[config.mk]
export PLATFORM = ihp-sg13g2
export DESIGN_NAME = input_arguments
export DESIGN_NICKNAME = d
export VERILOG_FILES = /design/src/rtl/input_arguments_pkg.sv /design/src/rtl/input_arguments_ascii_hex_digit.sv /design/src/rtl/input_arguments.sv
export SDC_FILE = /design/constraint.sdc
export NUM_CORES = 1
export LEC_CHECK = 0
export BUFFER_PORTS_ARGS = -buffer_cell sg13g2_buf_2
export CAP_MARGIN = 20
export CORE_ASPECT_RATIO = 1.4
export CORE_MARGIN = 20
export CORE_UTILIZATION = 55
export CTS_CLUSTER_DIAMETER = 50
export DETAILED_ROUTE_END_ITERATION = 10
export GPL_TIMING_DRIVEN = 0
export PLACE_DENSITY = 0.75
export SLEW_MARGIN = 20
export SYNTH_ARGS = -nofsm -noshare
export SYNTH_HDL_FRONTEND = slang
export SYNTH_SLANG_ARGS = --single-unit
[constraint.sdc]
create_clock -name clk -period 4.7 [get_ports clk]
set_input_delay 0.47 -clock clk [delete_from_list [all_inputs] [get_ports clk]]
set_output_delay 0.47 -clock clk [all_outputs]
set_load 0.01 [all_outputs]
[src/rtl/input_arguments_pkg.sv]
// Shared definitions for the plusarg string parser.
// Holds the parser state encoding, the ASCII bytes the parser reacts to,
// the two recognised keys packed four bytes per word (first byte in the
// most significant position), and a delimiter test used by the FSM.
package input_arguments_pkg;

  typedef enum logic [2:0] {
    ST_IDLE     = 3'd0,
    ST_KEY      = 3'd1,
    ST_VAL_MODE = 3'd2,
    ST_VAL_FILE = 3'd3,
    ST_SKIP     = 3'd4,
    ST_DONE     = 3'd5
  } state_t;

  localparam logic [7:0] CH_PLUS  = 8'h2B;  // '+'
  localparam logic [7:0] CH_EQUAL = 8'h3D;  // '='
  localparam logic [7:0] CH_NUL   = 8'h00;  // string terminator
  localparam logic [7:0] CH_SPACE = 8'h20;
  localparam logic [7:0] CH_TAB   = 8'h09;
  localparam logic [7:0] CH_LF    = 8'h0A;

  // Keys as they appear in the key buffer after four shifted-in bytes.
  localparam logic [31:0] KEY_MODE = 32'h4D4F4445;  // "MODE"
  localparam logic [31:0] KEY_FILE = 32'h46494C45;  // "FILE"

  function automatic logic is_delim(input logic [7:0] c);
    return (c == CH_SPACE) || (c == CH_TAB) || (c == CH_LF);
  endfunction

endpackage

[src/rtl/input_arguments_ascii_hex_digit.sv]
// ascii_hex_digit: purely combinational classifier for one ASCII byte.
// Ports:
//   code   in  8  ASCII byte
//   is_dec out 1  byte is '0'-'9'
//   is_hex out 1  byte is '0'-'9', 'a'-'f' or 'A'-'F'
//   value  out 4  digit value (0 when the byte is not a hex digit)
module ascii_hex_digit (
  input  logic [7:0] code,
  output logic       is_dec,
  output logic       is_hex,
  output logic [3:0] value
);

  always_comb begin
    is_dec = 1'b0;
    is_hex = 1'b0;
    value  = 4'd0;
    if (code >= 8'h30 && code <= 8'h39) begin
      is_dec = 1'b1;
      is_hex = 1'b1;
      value  = code[3:0];
    end else if ((code >= 8'h61 && code <= 8'h66) ||
                 (code >= 8'h41 && code <= 8'h46)) begin
      // 'a'/'A' have low nibble 1, so adding 9 yields 10..15.
      is_hex = 1'b1;
      value  = code[3:0] + 4'd9;
    end
  end

endmodule

[src/rtl/input_arguments.sv]
// input_arguments: parses a NUL-terminated plusarg string of the form
// "+MODE=<dec> +FILE=<hex>" delivered one byte per cycle, and presents
// the resulting trace-file handle and run mode.
// Ports:
//   clk        in   1             clock, rising edge
//   rst        in   1             asynchronous active-high reset
//   char_valid in   1             byte present on char_data
//   char_data  in   8             ASCII byte of the argument string
//   char_ready out  1             byte accepted when char_valid && char_ready
//   file       out  HANDLE_WIDTH  trace-file handle, 0 = none
//   mode       out  MODE_WIDTH    run mode
//   done       out  1             string fully parsed, outputs final
//   err        out  1             parse error or FILE missing
module input_arguments
  import input_arguments_pkg::*;
#(
  parameter int HANDLE_WIDTH = 32,
  parameter int MODE_WIDTH   = 32
) (
  input  logic                    clk,
  input  logic                    rst,
  input  logic                    char_valid,
  input  logic [7:0]              char_data,
  output logic                    char_ready,
  output logic [HANDLE_WIDTH-1:0] file,
  output logic [MODE_WIDTH-1:0]   mode,
  output logic                    done,
  output logic                    err
);

  localparam int HEX_DIGITS = HANDLE_WIDTH / 4;
  localparam int CNT_W      = $clog2(HEX_DIGITS + 1);

  state_t                  state_reg, state_next;
  logic [31:0]             key_reg, key_next;
  logic [2:0]              key_count_reg, key_count_next;
  logic [MODE_WIDTH-1:0]   mode_acc_reg, mode_acc_next;
  logic [HANDLE_WIDTH-1:0] handle_acc_reg, handle_acc_next;
  logic [CNT_W-1:0]        hex_count_reg, hex_count_next;
  logic [HANDLE_WIDTH-1:0] file_reg, file_next;
  logic [MODE_WIDTH-1:0]   mode_reg, mode_next;
  logic                    err_reg, err_next;
  logic                    done_reg, done_next;

  logic       digit_is_dec;
  logic       digit_is_hex;
  logic [3:0] digit_value;
  logic       accept;

  ascii_hex_digit u_digit (
    .code   (char_data),
    .is_dec (digit_is_dec),
    .is_hex (digit_is_hex),
    .value  (digit_value)
  );

  // Ready is held low while reset is applied as well as once parsing is done.
  assign char_ready = !rst && (state_reg != ST_DONE);
  assign accept     = char_valid && char_ready;

  always_ff @(posedge clk or posedge rst) begin
    if (rst) begin
      state_reg      <= ST_IDLE;
      key_reg        <= '0;
      key_count_reg  <= '0;
      mode_acc_reg   <= '0;
      handle_acc_reg <= '0;
      hex_count_reg  <= '0;
      file_reg       <= '0;
      mode_reg       <= '0;
      err_reg        <= 1'b0;
      done_reg       <= 1'b0;
    end else begin
      state_reg      <= state_next;
      key_reg        <= key_next;
      key_count_reg  <= key_count_next;
      mode_acc_reg   <= mode_acc_next;
      handle_acc_reg <= handle_acc_next;
      hex_count_reg  <= hex_count_next;
      file_reg       <= file_next;
      mode_reg       <= mode_next;
      err_reg        <= err_next;
      done_reg       <= done_next;
    end
  end

  always_comb begin
    state_next      = state_reg;
    key_next        = key_reg;
    key_count_next  = key_count_reg;
    mode_acc_next   = mode_acc_reg;
    handle_acc_next = handle_acc_reg;
    hex_count_next  = hex_count_reg;
    file_next       = file_reg;
    mode_next       = mode_reg;
    err_next        = err_reg;
    done_next       = done_reg;

    if (accept) begin
      unique case (state_reg)
        ST_IDLE: begin
          if (char_data == CH_PLUS) begin
            state_next     = ST_KEY;
            key_next       = '0;
            key_count_next = '0;
          end else if (char_data == CH_NUL) begin
            state_next = ST_DONE;
          end else if (!is_delim(char_data)) begin
            state_next = ST_SKIP;
            err_next   = 1'b1;
          end
        end

        ST_KEY: begin
          if (char_data == CH_EQUAL) begin
            if (key_count_reg == 3'd4 && key_reg == KEY_MODE) begin
              state_next    = ST_VAL_MODE;
              mode_acc_next = '0;
            end else if (key_count_reg == 3'd4 && key_reg == KEY_FILE) begin
              state_next      = ST_VAL_FILE;
              handle_acc_next = '0;
              hex_count_next  = '0;
            end else begin
              state_next = ST_SKIP;
            end
          end else if (char_data == CH_NUL) begin
            state_next = ST_DONE;
          end else if (is_delim(char_data)) begin
            // The delimiter itself ends the discarded token, which is
            // exactly what SKIP would do with it.
            state_next = ST_IDLE;
          end else if (key_count_reg == 3'd4) begin
            state_next = ST_SKIP;
          end else begin
            key_next       = {key_reg[23:0], char_data};
            key_count_next = key_count_reg + 3'd1;
          end
        end

        ST_VAL_MODE: begin
          if (digit_is_dec) begin
            // acc*10 as (acc<<3)+(acc<<1), wrapping at MODE_WIDTH bits.
            mode_acc_next = (mode_acc_reg << 3) + (mode_acc_reg << 1)
                          + MODE_WIDTH'(digit_value);
          end else if (is_delim(char_data)) begin
            mode_next  = mode_acc_reg;
            state_next = ST_IDLE;
          end else if (char_data == CH_NUL) begin
            mode_next  = mode_acc_reg;
            state_next = ST_DONE;
          end else begin
            err_next   = 1'b1;
            state_next = ST_SKIP;
          end
        end

        ST_VAL_FILE: begin
          if (digit_is_hex) begin
            if (hex_count_reg == CNT_W'(HEX_DIGITS)) begin
              err_next   = 1'b1;
              state_next = ST_SKIP;
            end else begin
              handle_acc_next = {handle_acc_reg[HANDLE_WIDTH-5:0], digit_value};
              hex_count_next  = hex_count_reg + 1'b1;
            end
          end else if (is_delim(char_data)) begin
            file_next  = handle_acc_reg;
            state_next = ST_IDLE;
          end else if (char_data == CH_NUL) begin
            file_next  = handle_acc_reg;
            state_next = ST_DONE;
          end else begin
            err_next   = 1'b1;
            state_next = ST_SKIP;
          end
        end

        ST_SKIP: begin
          if (char_data == CH_NUL) begin
            state_next = ST_DONE;
          end else if (is_delim(char_data)) begin
            state_next = ST_IDLE;
          end
        end

        ST_DONE: begin
          state_next = ST_DONE;
        end

        default: begin
          state_next = ST_IDLE;
        end
      endcase

      // Entering DONE: flag a missing handle, looking at the value being
      // committed on this same byte so a trailing "+FILE=x\0" counts.
      if (state_next == ST_DONE && state_reg != ST_DONE) begin
        done_next = 1'b1;
        if (file_next == '0) begin
          err_next = 1'b1;
        end
      end
    end
  end

  assign file = file_reg;
  assign mode = mode_reg;
  assign done = done_reg;
  assign err  = err_reg;

endmodule

[ihp-sg13g2_excerpts/config.mk]
# Excerpt of ihp-sg13g2/config.mk
# A value set with ?= is a default, which the design's own settings replace.
export DONT_USE_CELLS += \
sg13g2_lgcp_1 \
sg13g2_sighold \
sg13g2_slgcp_1 \
sg13g2_dfrbp_2
export IO_PLACER_V ?= Metal2
export IO_PLACER_H ?= Metal3
export MIN_ROUTING_LAYER    ?= Metal2
export MAX_ROUTING_LAYER    ?= Metal5
[ihp-sg13g2_excerpts/tech.lef]
# Excerpt of ihp-sg13g2/lef/sg13g2_tech.lef
LAYER Metal1
  TYPE ROUTING ;
  DIRECTION HORIZONTAL ;
  PITCH 0.42 ;
  WIDTH 0.16 ;
END Metal1
LAYER Metal2
  TYPE ROUTING ;
  DIRECTION VERTICAL ;
  PITCH 0.48 ;
  WIDTH 0.20 ;
END Metal2
LAYER Metal3
  TYPE ROUTING ;
  DIRECTION HORIZONTAL ;
  PITCH 0.42 ;
  WIDTH 0.20 ;
END Metal3
LAYER Metal4
  TYPE ROUTING ;
  DIRECTION VERTICAL ;
  PITCH 0.48 ;
  WIDTH 0.20 ;
END Metal4
LAYER Metal5
  TYPE ROUTING ;
  DIRECTION HORIZONTAL ;
  PITCH 0.42 ;
  WIDTH 0.20 ;
END Metal5
# Excerpt of ihp-sg13g2/lef/sg13g2_stdcell.lef
SITE CoreSite
  CLASS CORE ;
  SIZE 0.48 BY 3.78 ;
END CoreSite
[ihp-sg13g2_excerpts/setRC.tcl]
# Excerpt of ihp-sg13g2/setRC.tcl
# kohm/um and pF/um, for estimates until the routed wires are extracted.
set_layer_rc -layer Metal2 -resistance 2.53519E-03 -capacitance 1.69121E-04
set_layer_rc -layer Metal3 -resistance 1.54329E-03 -capacitance 1.82832E-04
set_layer_rc -layer Metal4 -resistance 6.31424E-04 -capacitance 1.66454E-04
set_layer_rc -layer Metal5 -resistance 6.84051E-04 -capacitance 8.57431E-05
set_wire_rc -signal -resistance 2.07259E-03 -capacitance 1.73072E-04
set_wire_rc -clock -resistance 2.48603E-03 -capacitance 1.44812E-04
[ihp-sg13g2_excerpts/cells.lib]
/* Excerpt of the cell library that the flow read, with its values unchanged. It holds, for a
   selection of cell families, the type with the most instances after synthesis of run 1. Some cells
   of the worst setup path after synthesis of run 1 are included. Delay tables are given for some
   arcs of that path. Of an arc's conditions, only those that set its delay on the path are kept.
   Further tables are examples, with their first few index points only. Everything else is left out.
   */
/* ihp-sg13g2/lib/sg13g2_stdcell_typ_1p20V_25C.lib */
library (sg13g2_stdcell_typ_1p20V_25C) {
  delay_model : table_lookup;
  capacitive_load_unit (1,pf);
  leakage_power_unit : "1pW";
  time_unit : "1ns";
  voltage_unit : "1V";
  nom_temperature : 25;
  nom_voltage : 1.2;
  operating_conditions (sg13g2_stdcell_typ_1p20V_25C) {
    process : 1;
    temperature : 25;
    voltage : 1.2;
  }
  lu_table_template (TIMING_DELAY_7x7ds1) {
    variable_1 : input_net_transition;
    variable_2 : total_output_net_capacitance;
  }
  power_lut_template (passive_POWER_7x1ds1) {
    variable_1 : input_transition_time;
  }
  cell (sg13g2_a21o_1) {
    area : 12.7008;
    pin (X) {
      direction : "output";
      function : "((A1*A2)+B1)";
      timing () {
        related_pin : "A1";
        timing_sense : positive_unate;
        timing_type : combinational;
        when : "!B1";
        cell_fall (TIMING_DELAY_7x7ds1) {
          index_1 ("0.0186, 0.0966, 0.174, 0.3294, 0.6408, 1.263, 2.5074");
          index_2 ("0.001, 0.0234, 0.039, 0.0648, 0.108, 0.18, 0.3");
          values ( \
            "0.0920313, 0.15567, 0.191379, 0.249237, 0.345431, 0.50541, 0.771917", \
            "0.121914, 0.18623, 0.222115, 0.27992, 0.376049, 0.536137, 0.802504", \
            "0.142003, 0.208081, 0.244239, 0.302252, 0.39852, 0.558587, 0.824769", \
            "0.171254, 0.24099, 0.277612, 0.336056, 0.432499, 0.592608, 0.85904", \
            "0.209216, 0.28636, 0.324124, 0.382978, 0.479533, 0.63979, 0.906487", \
            "0.254496, 0.345753, 0.386177, 0.447115, 0.543385, 0.703412, 0.970003", \
            "0.310362, 0.422948, 0.468375, 0.53322, 0.633791, 0.795325, 1.06228" \
          );
        }
      }
    }
    pin (A1) {
      direction : "input";
      capacitance : 0.00271758;
    }
    pin (A2) {
      direction : "input";
      capacitance : 0.00280734;
    }
    pin (B1) {
      direction : "input";
      capacitance : 0.00263163;
    }
  }
  cell (sg13g2_and4_1) {
    area : 14.5152;
    pin (X) {
      direction : "output";
      function : "(A*B*C*D)";
      timing () {
        related_pin : "D";
        timing_sense : positive_unate;
        timing_type : combinational;
        cell_fall (TIMING_DELAY_7x7ds1) {
          index_1 ("0.0186, 0.0966, 0.174, 0.3294, 0.6408, 1.263, 2.5074");
          index_2 ("0.001, 0.0234, 0.039, 0.0648, 0.108, 0.18, 0.3");
          values ( \
            "0.0755129, 0.13527, 0.170896, 0.228749, 0.324749, 0.484264, 0.749383", \
            "0.115428, 0.175677, 0.211323, 0.269148, 0.365199, 0.524604, 0.789879", \
            "0.143619, 0.205319, 0.240922, 0.298877, 0.395013, 0.554577, 0.819589", \
            "0.18553, 0.250019, 0.285686, 0.343525, 0.439692, 0.599178, 0.864291", \
            "0.244135, 0.315382, 0.351497, 0.409359, 0.505356, 0.665009, 0.930255", \
            "0.317265, 0.400167, 0.437747, 0.496164, 0.591087, 0.750849, 1.01511", \
            "0.404781, 0.506436, 0.547566, 0.608232, 0.703554, 0.862439, 1.1274" \
          );
        }
      }
    }
    pin (A) {
      direction : "input";
      capacitance : 0.00236977;
    }
    pin (B) {
      direction : "input";
      capacitance : 0.00249579;
    }
    pin (C) {
      direction : "input";
      capacitance : 0.00249119;
    }
    pin (D) {
      direction : "input";
      capacitance : 0.00249915;
    }
  }
  cell (sg13g2_buf_1) {
    area : 7.2576;
    cell_leakage_power : 110.317;
    pin (X) {
      direction : "output";
      function : "A";
    }
    pin (A) {
      direction : "input";
      capacitance : 0.00226339;
    }
  }
  cell (sg13g2_buf_2) {
    area : 9.072;
    pin (X) {
      direction : "output";
      function : "A";
      timing () {
        related_pin : "A";
        timing_sense : positive_unate;
        timing_type : combinational;
        cell_fall (TIMING_DELAY_7x7ds1) {
          index_1 ("0.0186, 0.0966, 0.174, 0.3294, 0.6408, 1.263, 2.5074");
          index_2 ("0.001, 0.0468, 0.078, 0.1296, 0.216, 0.36, 0.6");
          values ( \
            "0.0610477, 0.122568, 0.157706, 0.215185, 0.311077, 0.470558, 0.736255", \
            "0.0973287, 0.160149, 0.195372, 0.252816, 0.348678, 0.508213, 0.773823", \
            "0.121182, 0.185907, 0.221283, 0.278717, 0.374545, 0.533945, 0.799671", \
            "0.154834, 0.224317, 0.259635, 0.317004, 0.4127, 0.572011, 0.837483", \
            "0.200369, 0.278554, 0.314848, 0.371552, 0.466412, 0.625818, 0.890958", \
            "0.25536, 0.348347, 0.386094, 0.442896, 0.537948, 0.696205, 0.961124", \
            "0.323575, 0.436744, 0.478766, 0.539276, 0.635419, 0.794093, 1.05872" \
          );
        }
      }
    }
    pin (A) {
      direction : "input";
      capacitance : 0.00261926;
    }
  }
  cell (sg13g2_dfrbpq_1) {
    area : 48.9888;
    cell_leakage_power : 510.516;
    pin (Q) {
      direction : "output";
      function : "IQ";
    }
    pin (CLK) {
      direction : "input";
      capacitance : 0.00276968;
      internal_power () {
        rise_power (passive_POWER_7x1ds1) {
          index_1 ("0.0186, 0.0966");
          values ( \
            "0.0110468, 0.0106605" \
          );
        }
      }
    }
    pin (D) {
      direction : "input";
      capacitance : 0.00141962;
    }
    pin (RESET_B) {
      direction : "input";
      capacitance : 0.00508666;
    }
    ff (IQ,IQN) {
      clear : "RESET_B'";
      clocked_on : "CLK";
      next_state : "D";
    }
  }
  cell (sg13g2_nand2_1) {
    area : 7.2576;
    cell_leakage_power : 81.2456;
    pin (Y) {
      direction : "output";
      function : "!(A*B)";
    }
    pin (A) {
      direction : "input";
      capacitance : 0.00288593;
    }
    pin (B) {
      direction : "input";
      capacitance : 0.00297812;
    }
  }
  cell (sg13g2_o21ai_1) {
    area : 9.072;
    cell_leakage_power : 126.64;
    pin (Y) {
      direction : "output";
      function : "!((A1+A2)*B1)";
    }
    pin (A1) {
      direction : "input";
      capacitance : 0.00337155;
    }
    pin (A2) {
      direction : "input";
      capacitance : 0.0033406;
    }
    pin (B1) {
      direction : "input";
      capacitance : 0.00320963;
    }
  }
}
======== Yosys cells after proc, flatten, opt, wreduce, memory -nomap -nowiden ========
Cells that the tools add are included.
word-level totals
  bits of input ports ..................... 11
  register bits ........................... 172
  logic and storage cells ................. 143
  output and inout port bits .............. 67
cells by class
  eq/ne operators ......................... 28
  add/subtract/negate cells ............... 5
  reductions and logical operators ........ 24
  bitwise logic cells ..................... 1
  multiplexer cells ....................... 69
  $lt $le $gt $ge ......................... 6
operators with widths
  cell                                                                               count
  32-bit two-way mux                                                                 20
  32-bit one-hot mux with 2 select lines                                             3
  32-bit by 31-bit equality test with 1-bit output (second input constant)           2
  3-bit two-way mux                                                                  21
  32-bit adder                                                                       1
  32-bit by 4-bit adder with 32-bit output                                           1
  32-bit zero test                                                                   1
  4-bit two-way mux                                                                  7
  8-bit by 6-bit equality test with 1-bit output (second input constant)             3
  2-bit != test (second input constant)                                              12
  3-bit one-hot mux with 6 select lines                                              1
  8-bit by 4-bit equality test with 1-bit output (second input constant)             2
  8-bit by 7-bit >= comparator with 1-bit output (second input constant)             2
  8-bit by 7-bit less-or-equal comparator with 1-bit output (second input constant)  2
  1-bit two-way mux                                                                  14
  7-bit AND reduction                                                                2
  3-bit equality test (second input constant)                                        4
  8-bit by 6-bit >= comparator with 1-bit output (second input constant)             1
  8-bit by 6-bit less-or-equal comparator with 1-bit output (second input constant)  1
  1-bit logical AND                                                                  8
  8-bit zero test                                                                    1
  4-bit one-hot mux with 2 select lines                                              1
  2-bit nonzero test                                                                 4
  3-bit by 2-bit equality test with 1-bit output (second input constant)             2
  15 further kinds                                                                   17

======== Logic depth before layout (Yosys ltp) ========
Gate-level depths: netlist of run 1.
  depth in word-level cells ............... 11
  depth in mapped cells ................... 16
  depth with buffers taken out ............ 11

======== Hierarchy ========
Synthesis of run 1 repeated with hierarchy kept, for this count alone.
second synthesis, totals
  cell total of the unflattened synthesis .. 1,359
  area, all modules ....................... 20,106.3 sq um
by module, submodules not included
  module           times used  cells each  area each (sq um)  seq. area each (sq um)
  input_arguments  1           1,330       19,832.4           8,426.1
  ascii_hex_digit  1           29          273.9              0.0

======== Worst setup path before layout of run 1 ========
No wires, ideal clock.
  path kind ............................... input to register
  start point ............................. input char_data[5]
  end point ............................... register mode_acc_reg[27]
  data arrival time ....................... 2.224 ns
  required time ........................... 4.575 ns
  slack ................................... 2.351 ns
  cell stages on the path ................. 16
  path buffers ............................ 5
  setup time .............................. 0.125 ns
  cell sequence ........................... buf_8 and2_2 nand3_1 a221oi_1 buf_4 xnor2_1 and4_1 buf_1 o21ai_1 nand4_1 buf_2 a21o_1 a221oi_1 buf_2 xnor2_1 o21ai_1
on the way
  word-level cells in the longest chain between the ends .. 8
  elaborated cells between the ends (all ways) .. 20
  those cells by class .................... add/sub (1); order compare (6); eq/ne (3); mux (5); reduce/logical (5)
ends and longest elaborated chain
  element                                                                       RTL line                                                                      text
  start, declared                                                               input_arguments.sv:23                                                         input logic [7:0] char_data,
  8-bit by 7-bit >= comparator with 1-bit output, or another cell as far along  input_arguments_ascii_hex_digit.sv:22                                         end else if ((code >= 8'h61 && code <= 8'h66) ||
  1-bit logical AND, on equally long branches                                   input_arguments_ascii_hex_digit.sv:22, input_arguments_ascii_hex_digit.sv:23
  1-bit logical OR                                                              input_arguments_ascii_hex_digit.sv:22
  4-bit two-way mux                                                             input_arguments_ascii_hex_digit.sv:22
  4-bit two-way mux                                                             input_arguments_ascii_hex_digit.sv:18                                         if (code >= 8'h30 && code <= 8'h39) begin
  32-bit by 4-bit adder with 32-bit output                                      input_arguments.sv:144                                                        + MODE_WIDTH'(digit_value);
  32-bit two-way mux                                                            input_arguments.sv:141                                                        if (digit_is_dec) begin
  32-bit one-hot mux with 2 select lines                                        input_arguments.sv:100                                                        unique case (state_reg)
  end signal, assigned                                                          input_arguments.sv:77                                                         mode_acc_reg <= mode_acc_next;
  end, declared                                                                 input_arguments.sv:37                                                         logic [MODE_WIDTH-1:0] mode_acc_reg, mode_acc_next;
Parallel ways exist; a longest one is shown, timed or not. The select of a mux whose other input is x is not followed.
A chain may end at the register's enable or synchronous reset.

======== Worst setup path after layout of run 1 ========
  start point ............................. input char_data[5]
  end point ............................... register mode_acc_reg[29]
The elaborated chain is that of the path after synthesis.

======== Cells and area after synthesis of run 1, for the excerpt's cell types ========
instances and area
  library cell      count  area of all instances (sq um)
  o21ai_1           209    1,896.0
  nand2_1           197    1,429.7
  dfrbpq_1          172    8,426.1
  buf_1             115    834.6
  a21o_1            29     368.3
  buf_2             3      27.2
  and4_1            2      29.0
  other types (26)  661    6,890.2
  all cells         1,388  19,901.3

======== Slew, load and delay along the worst setup path after synthesis of run 1 ========
No wires, ideal clock.
start of the path
  path kind ............................... input to register
  input arrival ........................... 0.4700 ns
arc by arc
  library cell  pins     edge in and out  input transition (ns)  fanout  output load (pF)  arc delay (ns)
  buf_8         A to X   rise to rise     0.0000                 9       0.0265            0.0568
  and2_2        A to X   rise to rise     0.0258                 4       0.0119            0.1040
  nand3_1       C to Y   rise to fall     0.0429                 3       0.0089            0.1136
  a221oi_1      A2 to Y  fall to rise     0.1029                 1       0.0039            0.1762
  buf_4         A to X   rise to rise     0.1208                 9       0.0300            0.1461
  xnor2_1       B to Y   rise to fall     0.0504                 5       0.0164            0.1209
  and4_1        D to X   fall to fall     0.1205                 1       0.0022            0.1275
  buf_1         A to X   fall to fall     0.0241                 5       0.0164            0.0930
  o21ai_1       A1 to Y  fall to rise     0.0594                 1       0.0031            0.0968
  nand4_1       D to Y   rise to fall     0.0774                 1       0.0026            0.1151
  buf_2         A to X   fall to fall     0.0723                 6       0.0233            0.1163
  a21o_1        A1 to X  fall to fall     0.0492                 1       0.0029            0.1092
  a221oi_1      B1 to Y  fall to rise     0.0280                 1       0.0027            0.1136
  buf_2         A to X   rise to rise     0.1048                 5       0.0161            0.1196
  xnor2_1       B to Y   rise to rise     0.0472                 1       0.0035            0.0875
  o21ai_1       A2 to Y  rise to fall     0.0722                 1       0.0014            0.0573
end of the path
  data arrival time ....................... 2.2236 ns
  required time ........................... 4.5749 ns
  slack ................................... 2.3514 ns

==> results of run 1 <==
==> layout by cell type, fill, tap and decap left out, types with 9 or more instances in the layout <==
cell	instances
a21o_1	29
nand3b_1	10
nand2_1	197
nand4_1	21
or3_1	9
buf_8	34
xnor2_1	48
a21oi_1	73
nor2b_1	19
buf_1	232
dfrbpq_1	172
inv_1	83
xor2_1	27
and2_1	27
buf_2	79
buf_16	16
a22oi_1	23
nand3_1	76
o21ai_1	209
a221oi_1	14
or2_1	14
nor3_1	21
nor2_1	67
mux2_1	52
nand2b_1	35
nor4_1	30
==> power groups by stage <==
stage | registers [W] | logic (W) | clock network [W]
2_1_floorplan | 0.00220 | 0.000204 | 0
3_3_place_gp | 0.00223 | 0.000261 | 0
3_5_place_dp | 0.00221 | 0.000290 | 0
4_1_cts | 0.00219 | 0.000296 | 0.00152
5_1_grt | 0.00220 | 0.000335 | 0.00159
6_report | 0.00219 | 0.000300 | 0.00151
==> final cells by class <==
| type | instances | area [um2] |
|---|---|---|
| fill | 1796 | 12100 |
| timing repair buffer | 193 | 1540 |
| clock inverter | 12 | 65.3 |
| buffer | 121 | 914 |
| multi-input combinational | 1024 | 10200 |
| sequential | 172 | 8430 |
| clock buffer | 49 | 1500 |
| inverter | 71 | 386 |
==> kinds of logic after synthesis <==
logic type / after synthesis
compound gates: 350
xor+xnor: 75
buf+inv: 192
flops: 172
mux: 52
simple gates: 547
==> cells in the mapped netlist (all sizes together), types with 30 or more instances <==
master and instances:
o21ai 209, nand2 197, dfrbpq 172, buf 121, nand3 76, a21oi 75, inv 71, nor2 69
mux2 52, xnor2 48, nand2b 35, nor4 30
==> critical path: stages <==
cell and delay, ns:
buf_8 0.05, buf_1 0.16, and2_2 0.17, nand3_1 0.14, a221oi_1 0.20, buf_4 0.14, buf_1 0.21, xnor2_1 0.23
and4_1 0.15, buf_1 0.11, o21ai_1 0.12, nand4_1 0.14, buf_2 0.15, a21o_1 0.13, a221oi_1 0.18, buf_2 0.17
nand3_1 0.11, nand3_1 0.07
==> final timing paths <==
check	start	slack, ns	to	depth (start not counted)
setup / recovery	char_data[5]	1.84	mode_acc_reg[29]$_DFFE_PP0P_	18
hold / removal	mode[28]$_DFFE_PP0P_	0.28	mode[28]$_DFFE_PP0P_	2
setup reg to reg	mode_acc_reg[4]$_DFFE_PP0P_	2.05	mode_acc_reg[26]$_DFFE_PP0P_	14
hold reg to reg	mode[28]$_DFFE_PP0P_	0.28	mode[28]$_DFFE_PP0P_	2
max in group asynchronous	rst	3.25	key_reg[18]$_DFFE_PP0P_	7
min in group asynchronous	rst	0.74	mode[20]$_DFFE_PP0P_	4
==> per-layer routing <==
metal,vias up,GRT usage
Metal4,6,0.00795
Metal3,526,0.153
Metal5,-,0
Metal1,5410,-
Metal2,5142,0.310
==> metrics by stage <==
| stage | std cells | setup WS (ns) |
|---|---|---|
| 2_1_floorplan | 1388 | 1.10 |
| 3_3_place_gp | 1464 | -0.101 |
| 3_5_place_dp | 1581 | 1.50 |
| 4_1_cts | 1642 | 1.87 |
| 5_1_grt | 1642 | 1.65 |
| 6_report | 1642 | 1.84 |
==> flow_summary.yaml, run 1 <==
grt:
  number_of_global_route_vias_before_repair: 10600
  grt_max_degree: 17
  antenna_violations_before_repair: 0
  gr_usage_total: 0.114
  wire_length_of_the_first_global_routing_pass_um: 71100
  grt_overflow: 0
die:
  floorplan.die_area_um2: 53200
  die_h_um: 265
  ioPinCount: 78
  die_width_um: 201
  num_rows: 58
  starting_density: 0.566
  tap_cells: 0
  area_of_the_core_region_um2: 35100
drt:
  num_vias: 11100
  via_per_inst: 6.75
  route.metal4.wl_um: 3510
  post_drt_wl_per_cell_um: 27.5
  maxUsedRoutingLayer: "Metal5"
  metal2_length_um: 24000
  drc_errors: 0
  drt_initial_violations: 923
  detail_route.first_pass.iterations: 5
  ant_nets: 0
  totalWireLength_um: 45200
  metal3WireLength_um: 17600
clock_network:
  cts_setup_buffers: 0
  cts_repair_resize_count: 0
  clk_pin_slew_ns: 0.03
  clk_latency_ns: 0.38
  numClockSinks: 172
  clock-root-buffer: "buf_8"
  max-clock-path-buffers: 3
  holdBufCountCts: 0
  numCtsBuffers: 49
  cts-htree-levels: 5
  tritoncts: "built"
synthesis:
  ys_warn_count: 1
  ys_seq_area_frac: 0.423
  postSynthCellCount: 1388
  post_synth_xor_area_fraction: 0.0547
  synth-compound-area-share: 0.171
  synthSimpleGateAreaFrac: 0.238
  cell_area_synth_um2: 19900
  ys_seq_elements: 172
  synth.area.mux_share: 0.0474
  synthFlopType: "dfrbpq_1"
  synthTopCellsByArea: "dfrbpq_1, o21ai_1, nand2_1"
  synth.distinct_cells: 33
  yosysTopAreaCellShare: 0.423
  post_synth.cell_area_avg_um2: 14.3
  main_combinational_cell_family_by_area_after_synthesis: "simple AND/OR/NAND/NOR gates"
  synth.largest_area_cell: "dfrbpq_1"
  net_count_synth: 1399
finish:
  layout-drive-gt1-share: 0.0834
  insertedDiodeCount: 0
  final_cell_area_um2: 23000
  post-route-util: 0.655
  syn_to_final_growth_pct: 15.6
  design.final.nets: 1643
pwr:
  vdd.ir_drop.worst_v: 0.00633
  total_switching_power_w: 0.000741
  p_leak_nw: 884
  power.share.switching: 0.185
  intPower_w: 0.00326
  combPwrFrac: 0.075
  seq_power_share: 0.547
  p_clk_frac: 0.378
  cellPowerDensity_nw_per_um2: 174
  totalPowerFinal_w: 0.00400
job:
  drv_cap: 0
timing:
  setup_repair_after_global_routing_missed_its_margin: "no"
  worst_pin_slew_ns: 0.563
  min_period_ns: 2.86
  final_min_period_over_clock_period: 0.609
  setup_total_negative_slack_ns: 0
  fanout_violations: 1
  hold-worst-slack_ns: 0.279
  maxSlewHeadroom: 0.775
  worst_clock_skew_ns: 0.0123
  timing_hold_violations_final: 0
  fmax_mhz: 350
  setup_violations: 0
  final-max-slew-violation-count: 0
worst_hold_path:
  min_path_type: "reg -> reg"
place:
  port-buffer-count: 76
  gp_congestion: 0.507
  place.detailed.hpwl_um: 34800
  placedInstanceArea_um2: 21400
status:
  run_status: "finished, violations left"
  violations: "max-fanout violations"
worst_setup_path:
  timing.critical_path.from_type: "input pin"
  cp.required_ns: 4.94
  crit_arrival_ns: 3.10
  end_kind: "flip-flop"
  path_max_fanout: 8
  worst-setup-path-type: "in -> reg"
Note: power is estimated with default switching activity, not from simulation.
==> run 2, diff against run 1 <==
- ABC_AREA: unset -> 1
- PLACE_DENSITY: 0.75 -> 0.76
- clock period: 4.7 -> 2.9 ns (I/O delays scaled with it)
==> flow_summary.yaml, run 2 <==
grt:
  grt_max_degree: 17
  number_of_global_route_vias_before_repair: 8307
  grt_overflow: 0
  wire_length_of_the_first_global_routing_pass_um: 54400
  antenna_violations_before_repair: 0
  gr_usage_total: 0.0984
synthesis:
  post_synth.cell_area_avg_um2: 14.4
  synth.distinct_cells: 30
  cell_area_synth_um2: 17400
  yosysTopAreaCellShare: 0.484
  synthTopCellsByArea: "dfrbpq_1, o21ai_1, nand2_1"
  synthFlopType: "dfrbpq_1"
  synth.largest_area_cell: "dfrbpq_1"
  ys_seq_elements: 172
  synth.most_common_cell: "nand2_1"
  ys_warn_count: 1
  synth.top_cells.by_count: "nand2_1, dfrbpq_1, o21ai_1, inv_1, nor2_1"
  ys_seq_area_frac: 0.484
  net_count_synth: 1222
  postSynthCellCount: 1211
timing:
  worst_pin_slew_ns: 0.701
  timing_hold_violations_final: 0
  setup_repair_after_global_routing_missed_its_margin: "no"
  final-max-slew-violation-count: 0
  maxSlewHeadroom: 0.720
  fmax_mhz: 379
  setup_violations: 0
  final_min_period_over_clock_period: 0.911
  fanout_violations: 1
  worst_clock_skew_ns: 0.00772
  min_period_ns: 2.64
drt:
  detail_route.first_pass.iterations: 4
  totalWireLength_um: 34800
  drt_initial_violations: 502
  ant_nets: 0
  via_per_inst: 6.08
  post_drt_wl_per_cell_um: 24.7
  drc_errors: 0
  num_vias: 8584
worst_hold_path:
  min_path_type: "in -> reg"
place:
  place.detailed.hpwl_um: 27200
  placedInstanceArea_um2: 18600
  gp_congestion: 0.504
  port-buffer-count: 74
clock_network:
  cts_setup_buffers: 0
  numCtsBuffers: 49
  clk_pin_slew_ns: 0.03
  max-clock-path-buffers: 3
  clk_latency_ns: 0.38
  cts-htree-levels: 5
  clock-root-buffer: "buf_8"
  holdBufCountCts: 0
  tritoncts: "built"
  numClockSinks: 172
finish:
  mostFrequentLayoutCell: "nand2_1"
  final_cell_area_um2: 20200
  layout-drive-gt1-share: 0.136
  highest_count_cells_in_the_layout_ignoring_fill_and_taps: "nand2_1, dfrbpq_1, o21ai_1"
  insertedDiodeCount: 0
  post-route-util: 0.659
  design.final.nets: 1414
  syn_to_final_growth_pct: 15.7
status:
  violations: "max-fanout violations"
  run_status: "finished, violations left"
worst_setup_path:
  cp.required_ns: 3.15
  worst-setup-path-type: "reg -> reg"
  end_kind: "flip-flop"
  path_max_fanout: 8
  timing.critical_path.from_type: "flip-flop"
  crit_arrival_ns: 2.89
die:
  die_h_um: 251
  tap_cells: 0
  num_rows: 54
  ioPinCount: 78
  die_width_um: 190
  starting_density: 0.570
  area_of_the_core_region_um2: 30600
  floorplan.die_area_um2: 47700
job:
  drv_cap: 0
pwr:
  vdd.ir_drop.worst_v: 0.00955
  p_leak_nw: 768
  cellPowerDensity_nw_per_um2: 443
run 2: cell count changes in the layout (fill, tap and decap cells not counted), sizes merged, moves of 19 or more:
cell    change
a21o       -24
a22oi      -23
buf       -107
inv        +89
mux2       -35
nand2      +42
nand2b     -25
nand3      -33
nor2       +42
nor4       -19
o21ai      -41
xnor2      -28
run 2: kinds of logic after synthesis:
logic type                share of synthesized area
xor gates and xnor gates                     0.0459
DFF                                           0.484
and+or+nand+nor                               0.230
muxes                                        0.0177
AOI/OAI and AO/OA                             0.137
buffers and inverters                        0.0863
run 2: area by class of cell:
type | instances | area, um2
fillers | 1561 | 10400
plain buffers | 66 | 602
clock buffers | 49 | 1500
multi-input cells | 813 | 7490
inverters | 160 | 902
clock inverters | 12 | 65.3
flip-flops and latches | 172 | 8430
repair buffers | 141 | 1160
run 2: metrics by stage:
step	setup TNS (ns)	cells	total power, W	setup WS [ns]	hold WS [ns]
after floorplan	0	1211	0.00594	0.420	0.264
after global placement	0	1285	0.00639	0.0139	0.272
after CTS	0	1413	0.00893	0.204	0.0727
final	0	1413	0.00893	0.259	0.0981
after detailed placement	-0.246	1352	0.00648	-0.107	0.278
after global routing	0	1413	0.00935	0.0208	0.0733
run 2: worst max-delay path, stage by stage, from the launching register on:
cell and delay [ns]:
dfrbpq_1 0.17, buf_1 0.14, nor2_1 0.08, nand2_1 0.08, inv_1 0.09, nand2_1 0.05, buf_1 0.08, buf_1 0.17
buf_1 0.17, buf_1 0.22, buf_1 0.16, buf_1 0.22, o21ai_1 0.14, nor4_1 0.21, nand4_1 0.22, nor4_2 0.19
nor3_1 0.07, a21oi_1 0.06
run 2: final timing paths:
| check | startpoint | to | slack (ns) | depth (start not counted) |
|---|---|---|---|---|
| min in group asynchronous | rst | mode_acc_reg[5]$_DFFE_PP0P_ | 0.34 | 3 |
| min reg2reg | hex_count_reg[2]$_DFFE_PP0P_ | hex_count_reg[2]$_DFFE_PP0P_ | 0.29 | 2 |
| max in group asynchronous | rst | key_reg[22]$_DFFE_PP0P_ | 1.76 | 6 |
| max | state_reg[2]$_DFFE_PP0P_ | err$_DFFE_PP0P_ | 0.26 | 17 |
| min | char_data[1] | key_reg[1]$_DFFE_PP0P_ | 0.1 | 3 |
| max reg2reg | state_reg[2]$_DFFE_PP0P_ | err$_DFFE_PP0P_ | 0.26 | 17 |
run 2: where the power goes:
part	switching, W	total (W)	internal [W]
Sequential	0.000230	0.00430	0.00407
Clock	0.000790	0.00244	0.00165
Combinational	0.00138	0.00219	0.000811
run 2: layer usage:
metal | wire length (um) | global-route usage | up-vias | part of all wire
Metal5 | 7 | 0 | - | 0.00020
Metal4 | 1610 | 0.00566 | 2 | 0.046
Metal3 | 13500 | 0.134 | 240 | 0.39
Metal2 | 19700 | 0.271 | 3914 | 0.57
Metal1 | - | - | 4428 | -
run 2: what timing repair did:
item | in CTS | in global routing
hold endpoints to repair | 0 | 0
endpoints found under the setup margin | 0 | 1
resized for setup | 0 | 1
